[src/rtl/shake_squeeze_ctrl.sv]
// SHAKE256 squeeze sequencer: streams the rate portion of the Keccak state as 64-bit
// words, top slice first, and requests another permutation whenever a block runs out.
module shake_squeeze_ctrl #(
  parameter int RATE  = 1088,
  parameter int LEN_W = 16
) (
  input  logic             clk,
  input  logic             reset,
  input  logic             start,
  input  logic [LEN_W-1:0] out_len_words,
  input  logic [RATE-1:0]  state_in,
  output logic             perm_start,
  input  logic             perm_done,
  output logic [63:0]      dout,
  output logic             dout_valid,
  input  logic             dout_ready,
  output logic             dout_last,
  output logic             busy,
  output logic             done
);

  localparam int RATE_W = RATE / 64;
  localparam int WIDX_W = (RATE_W > 1) ? $clog2(RATE_W) : 1;

  typedef enum logic [1:0] {
    S_IDLE,
    S_EMIT,
    S_PERM,
    S_DONE
  } state_t;

  state_t            r_state;
  state_t            w_next;
  logic [RATE-1:0]   r_snap;
  logic [LEN_W-1:0]  r_rem;
  logic [WIDX_W-1:0] r_widx;
  logic              r_perm_first;

  logic w_hs;
  logic w_rem_one;
  logic w_blk_end;

  assign w_hs      = (r_state == S_EMIT) && dout_ready;
  assign w_rem_one = (r_rem == LEN_W'(1));
  assign w_blk_end = (r_widx == WIDX_W'(RATE_W - 1));

  always_comb begin
    w_next = r_state;
    case (r_state)
      S_IDLE: begin
        if (start) begin
          w_next = (out_len_words == '0) ? S_DONE : S_EMIT;
        end
      end
      S_EMIT: begin
        if (w_hs) begin
          if (w_rem_one) begin
            w_next = S_DONE;
          end else if (w_blk_end) begin
            w_next = S_PERM;
          end
        end
      end
      S_PERM: begin
        if (perm_done) begin
          w_next = S_EMIT;
        end
      end
      S_DONE: w_next = S_IDLE;
      default: w_next = S_IDLE;
    endcase
  end

  // Datapath updates are keyed on the current state so stray start/perm_done are inert.
  always_ff @(posedge clk) begin
    if (reset) begin
      r_state      <= S_IDLE;
      r_snap       <= '0;
      r_rem        <= '0;
      r_widx       <= '0;
      r_perm_first <= 1'b0;
    end else begin
      r_state      <= w_next;
      r_perm_first <= 1'b0;
      case (r_state)
        S_IDLE: begin
          if (start && (out_len_words != '0)) begin
            r_snap <= state_in;
            r_rem  <= out_len_words;
            r_widx <= '0;
          end
        end
        S_EMIT: begin
          if (w_hs) begin
            r_snap <= r_snap << 64;
            r_rem  <= r_rem - 1'b1;
            r_widx <= r_widx + 1'b1;
            if (!w_rem_one && w_blk_end) begin
              r_perm_first <= 1'b1;
            end
          end
        end
        S_PERM: begin
          if (perm_done) begin
            r_snap <= state_in;
            r_widx <= '0;
          end
        end
        default: ;
      endcase
    end
  end

  assign perm_start = (r_state == S_PERM) && r_perm_first;
  assign dout       = r_snap[RATE-1 -: 64];
  assign dout_valid = (r_state == S_EMIT);
  assign dout_last  = (r_state == S_EMIT) && w_rem_one;
  assign busy       = (r_state != S_IDLE);
  assign done       = (r_state == S_DONE);

endmodule

[config.mk]
export PLATFORM = asap7
export DESIGN_NAME = shake_squeeze_ctrl
export DESIGN_NICKNAME = d
export VERILOG_FILES = /design/src/rtl/shake_squeeze_ctrl.sv
export SDC_FILE = /design/constraint.sdc
export NUM_CORES = 2
export LEC_CHECK = 0
export BUFFER_PORTS_ARGS = -buffer_cell BUFx4_ASAP7_75t_R
export CAP_MARGIN = 5
export CORE_MARGIN = 1.5
export CORE_UTILIZATION = 40
export CORNER = TC
export DETAILED_ROUTE_END_ITERATION = 7
export GPL_TIMING_DRIVEN = 0
export MAX_ROUTING_LAYER = M5
export PLACE_DENSITY = 0.73
export SLEW_MARGIN = 30
export SYNTH_ARGS = -nofsm -noshare
export SYNTH_HDL_FRONTEND = slang
export SYNTH_SLANG_ARGS = --single-unit
[constraint.sdc]
# times in ps, capacitances in fF
create_clock -name clk -period 390 [get_ports clk]
set_clock_uncertainty 15 [all_clocks]
set_input_delay 97.5 -clock clk [delete_from_list [all_inputs] [get_ports clk]]
set_output_delay 97.5 -clock clk [all_outputs]
set_load 3 [all_outputs]
==> impl_metrics.toml <==
[setup_path]
worst_setup_path_endpoint = "r_snap[288]$_SDFFE_PP0P_"
critical_path_peak_fanout = 10
worst-r2r-cell-count = 11
crit_arrival_ps = 467
worst-endpoint-required_ps = 451
setup.worst_path.start = "r_state[0]$_SDFFE_PP0P_"
worstSetupPathType = "flip-flop to flip-flop"
reg2reg_setup_slack_ps = -16
r2r-end = "r_snap[288]$_SDFFE_PP0P_"
critical_path.endpoint_type = "flip-flop"
crit_path_start_kind = "flip-flop"
r2r_start = "r_state[0]$_SDFFE_PP0P_"

[layout]
finish.cell_count_without_fillers = 8273
footprint_of_the_flip_flops_and_latches_um2 = 324
antenna_cells = 0
num-nets-final = 8897
fill_cells = 10300
proportion_of_layout_cells_with_a_drive_suffix_above_1_pct = 55.5
area_of_combinational_cells_with_multiple_inputs_um2 = 503
area_delta_synth_final_pct = 24.9
design_area_um2 = 1110

[global_routing]
maximum_number_of_pins_on_one_net_before_global_route_repair = 25
grt_remaining_overflow = 0
combined_global_route_utilization_of_all_metal_layers_pct = 18.5
global_route_wire_length_before_repair_um = 43000
first_global_vias = 63000

[clocking]
cts_htree_levels = 3
worst_path_clk_slew_ps = 22
cts_sinks = 1112
worst_skew_pair.late_latency_ps = 101
tritoncts_clock_tree = "built"
clock_path_buffers = 3
cts_made_buffers = 66
clk_root_buffer_cell = "BUFx16f"

[place]
dp_hpwl_um = 25600
place_area_um2 = 1020
dp.cells = 7975
portBuffers = 1176
dp_worst_setup_slack_ps = -84.7
gp_routability_congestion = 0.724

[floorplanning]
chipWidth_um = 50.2
ports_placed_on_the_boundary = 1178
rows = 174
floorplan.die_area_um2 = 2520
initial_utilization_pct = 40.2
floorplan.core_area_um2 = 2210
die_height_um = 50.2

[drt]
wire_per_inst_um = 3.85
detail-route-antenna-nets = 0
drc_errors = 0
vias_per_cell = 8.60
wl_um = 31900
drt-pass1-iter-count = 4
routed-via-count = 71100
drt_first_iter_violations = 1381

[logic_synthesis]
yosys_warnings = 1
synth.distinct_cells = 35
yosysSeqAreaShare_pct = 36.4
syn-instance-count = 6363
per_instance_average_area_after_synthesis_um2 = 0.140
mappedNetlistArea_um2 = 890
postSynthNetCount = 7472
synth_seq_cells = 1112

[min_path]
hp-class = "input port to flip-flop"

[sta]
setup_repair_after_global_routing_missed_its_margin = "true"
finalWorstSetupSlack_ps = -15.9
drv_slew = 0
hold_viol_final = 0
finalWorstPathRequiredPeriod_ps = 406
relative_slew_slack_pct = 62.4
share_of_the_clock_period_used_by_the_worst_path_after_layout_pct = 104
finalSetupViolCount = 321
worst-slew-pin-transition_ps = 120
fmaxAchievable_ghz = 2.46

[status]
outcome = "finished, violations left"
failed_checks = "setup timing"

[power]
power.static_leakage_nw = 944
power_per_cell_area_nw_per_um2 = 18100
total_power_mw = 20.2
peakVddDrop_v = 0.00692

[flow_run]
max_cap_viol = 0
-- timing repair --
action,4_1_cts,5_1_grt
endpoints found under the setup margin,1048,865
setup buffers,22,23
endpoints found under the hold margin,64,0
resized for setup,255,689
pin swaps,7,5
hold buffers,64,0
cloned,1,73
-- state kept, by name (all words and copies together) (netlist names) --
signal,cells
r_state,2
r_widx,5
r_rem,16
r_perm_first,1
r_snap,1088
-- through the flow --
stage                     hold WS, ps  util [%]  setup TNS [ps]
final                            25.0      50.2           -1446
after global routing             11.5      50.2           -6736
after detailed placement         52.4      46.2          -70414
after CTS                       0.487      48.4           -43.5
after global placement           51.9      46.2          -69427
after floorplan                  50.1         -               0
-- placed cells by master (no fill, tap or decap), types with 68 or more instances in the layout --
cell type and instances:
OA21x2 1930, BUFx4 1179, DFFHQNx1 1112, NAND2x1 968
AOI211x1 964, BUFx2 476, BUFx3 191, BUFx12f 142
NOR2x1 140, BUFx6f 97, INVx1 82, AO32x1 72
BUFx4f 71, AND2x2 69, OR4x1 68
-- kinds of logic (layout without fill, tap and decap cells) --
kind of cell / after synthesis / in the layout / share of synthesized area, %
AO/OA/AOI/OAI: 3069 / 3069 / 43.4
buffers and inverters: 874 / 2347 / 7.11
AND/OR/NAND/NOR: 1307 / 1308 / 13.1
XOR/XNOR: 1 / 1 / 0.0180
flip-flops: 1112 / 1112 / 36.4
-- cell type report --
cell class / instances / area share (%)
inverters: 85 / 0.344
clock buffers: 91 / 3.05
flip-flops and latches: 1112 / 29.2
plain buffers: 787 / 7.50
multi-input cells: 4378 / 45.2
clock inverters: 26 / 0.325
repair buffers: 1358 / 13.2
well taps: 436 / 1.14
-- power breakdown --
part           switching [mW]  total (mW)  internal, mW
Sequential              0.830        6.46          5.63
Clock                    1.33        3.32          1.99
Combinational            4.94        10.4          5.45
Total                    7.10        20.2          13.1
-- how the worst min path moves through the flow --
stage | from | end | cells after the start
6_report | dout_ready | r_perm_first$_SDFF_PP0_ | 3
5_1_grt | dout_ready | r_perm_first$_SDFF_PP0_ | 3
4_1_cts | dout_ready | r_perm_first$_SDFF_PP0_ | 3
3_5_place_dp | r_snap[298]$_SDFFE_PP0P_ | r_snap[298]$_SDFFE_PP0P_ | 2
3_3_place_gp | r_snap[297]$_SDFFE_PP0P_ | r_snap[297]$_SDFFE_PP0P_ | 2
2_1_floorplan | r_rem[3]$_SDFFE_PP0P_ | r_rem[3]$_SDFFE_PP0P_ | 1
-- critical path: stages, from the launching register on --
cell	delay (ps)
DFFHQNx1	61
BUFx6f	28
BUFx12f	19
OA211x2	35
OR3x2	43
BUFx6f	25
BUFx12f	22
BUFx6f	25
BUFx12f	18
BUFx3	30
OA21x2	29
AOI211x1	14
-- Yosys cell counts --
library cell | n | area [um^2]
OA21x2 | 1930 | 197
NOR3x2 | 1 | 0.292
XNOR2x2 | 1 | 0.160
NOR2x2 | 2 | 0.292
AO33x2 | 1 | 0.146
AND4x1 | 10 | 1.02
INVx1 | 84 | 3.67
NAND2x2 | 1 | 0.146
AO221x1 | 1 | 0.146
NAND2x1 | 969 | 84.8
AO21x1 | 17 | 1.49
OR3x2 | 1 | 0.102
OR5x1 | 2 | 0.233
AND3x1 | 22 | 1.92
OA211x2 | 67 | 7.81
NOR2x1 | 140 | 12.2
BUFx6f | 3 | 0.437
OR2x2 | 6 | 0.525
OAI22x1 | 1 | 0.146
NOR3x1 | 2 | 0.321
AOI211x1 | 964 | 169
AND2x2 | 69 | 6.04
BUFx4f | 21 | 2.45
OR3x1 | 11 | 0.962
OAI21x1 | 9 | 1.05
AOI21x1 | 2 | 0.233
DFFHQNx1 | 1112 | 324
BUFx3 | 63 | 5.51
AO32x1 | 72 | 8.40
OR4x1 | 68 | 6.94
OA31x2 | 1 | 0.219
BUFx2 | 702 | 51.2
INVx2 | 1 | 0.0583
AND5x1 | 3 | 0.350
AOI221x1 | 4 | 0.816
-- per-layer routing --
layer	track usage, %	share of wire [%]	wire (um)	vias up
M6	-	0	0	0
M2	30.9	34	10900	39500
M4	5.18	13	4040	842
M5	3.59	4.1	1310	0
M7	-	0	0	-
M1	-	-	-	25600
M3	29.4	49	15600	5199
No activity file was read; power rests on OpenSTA's default activity.
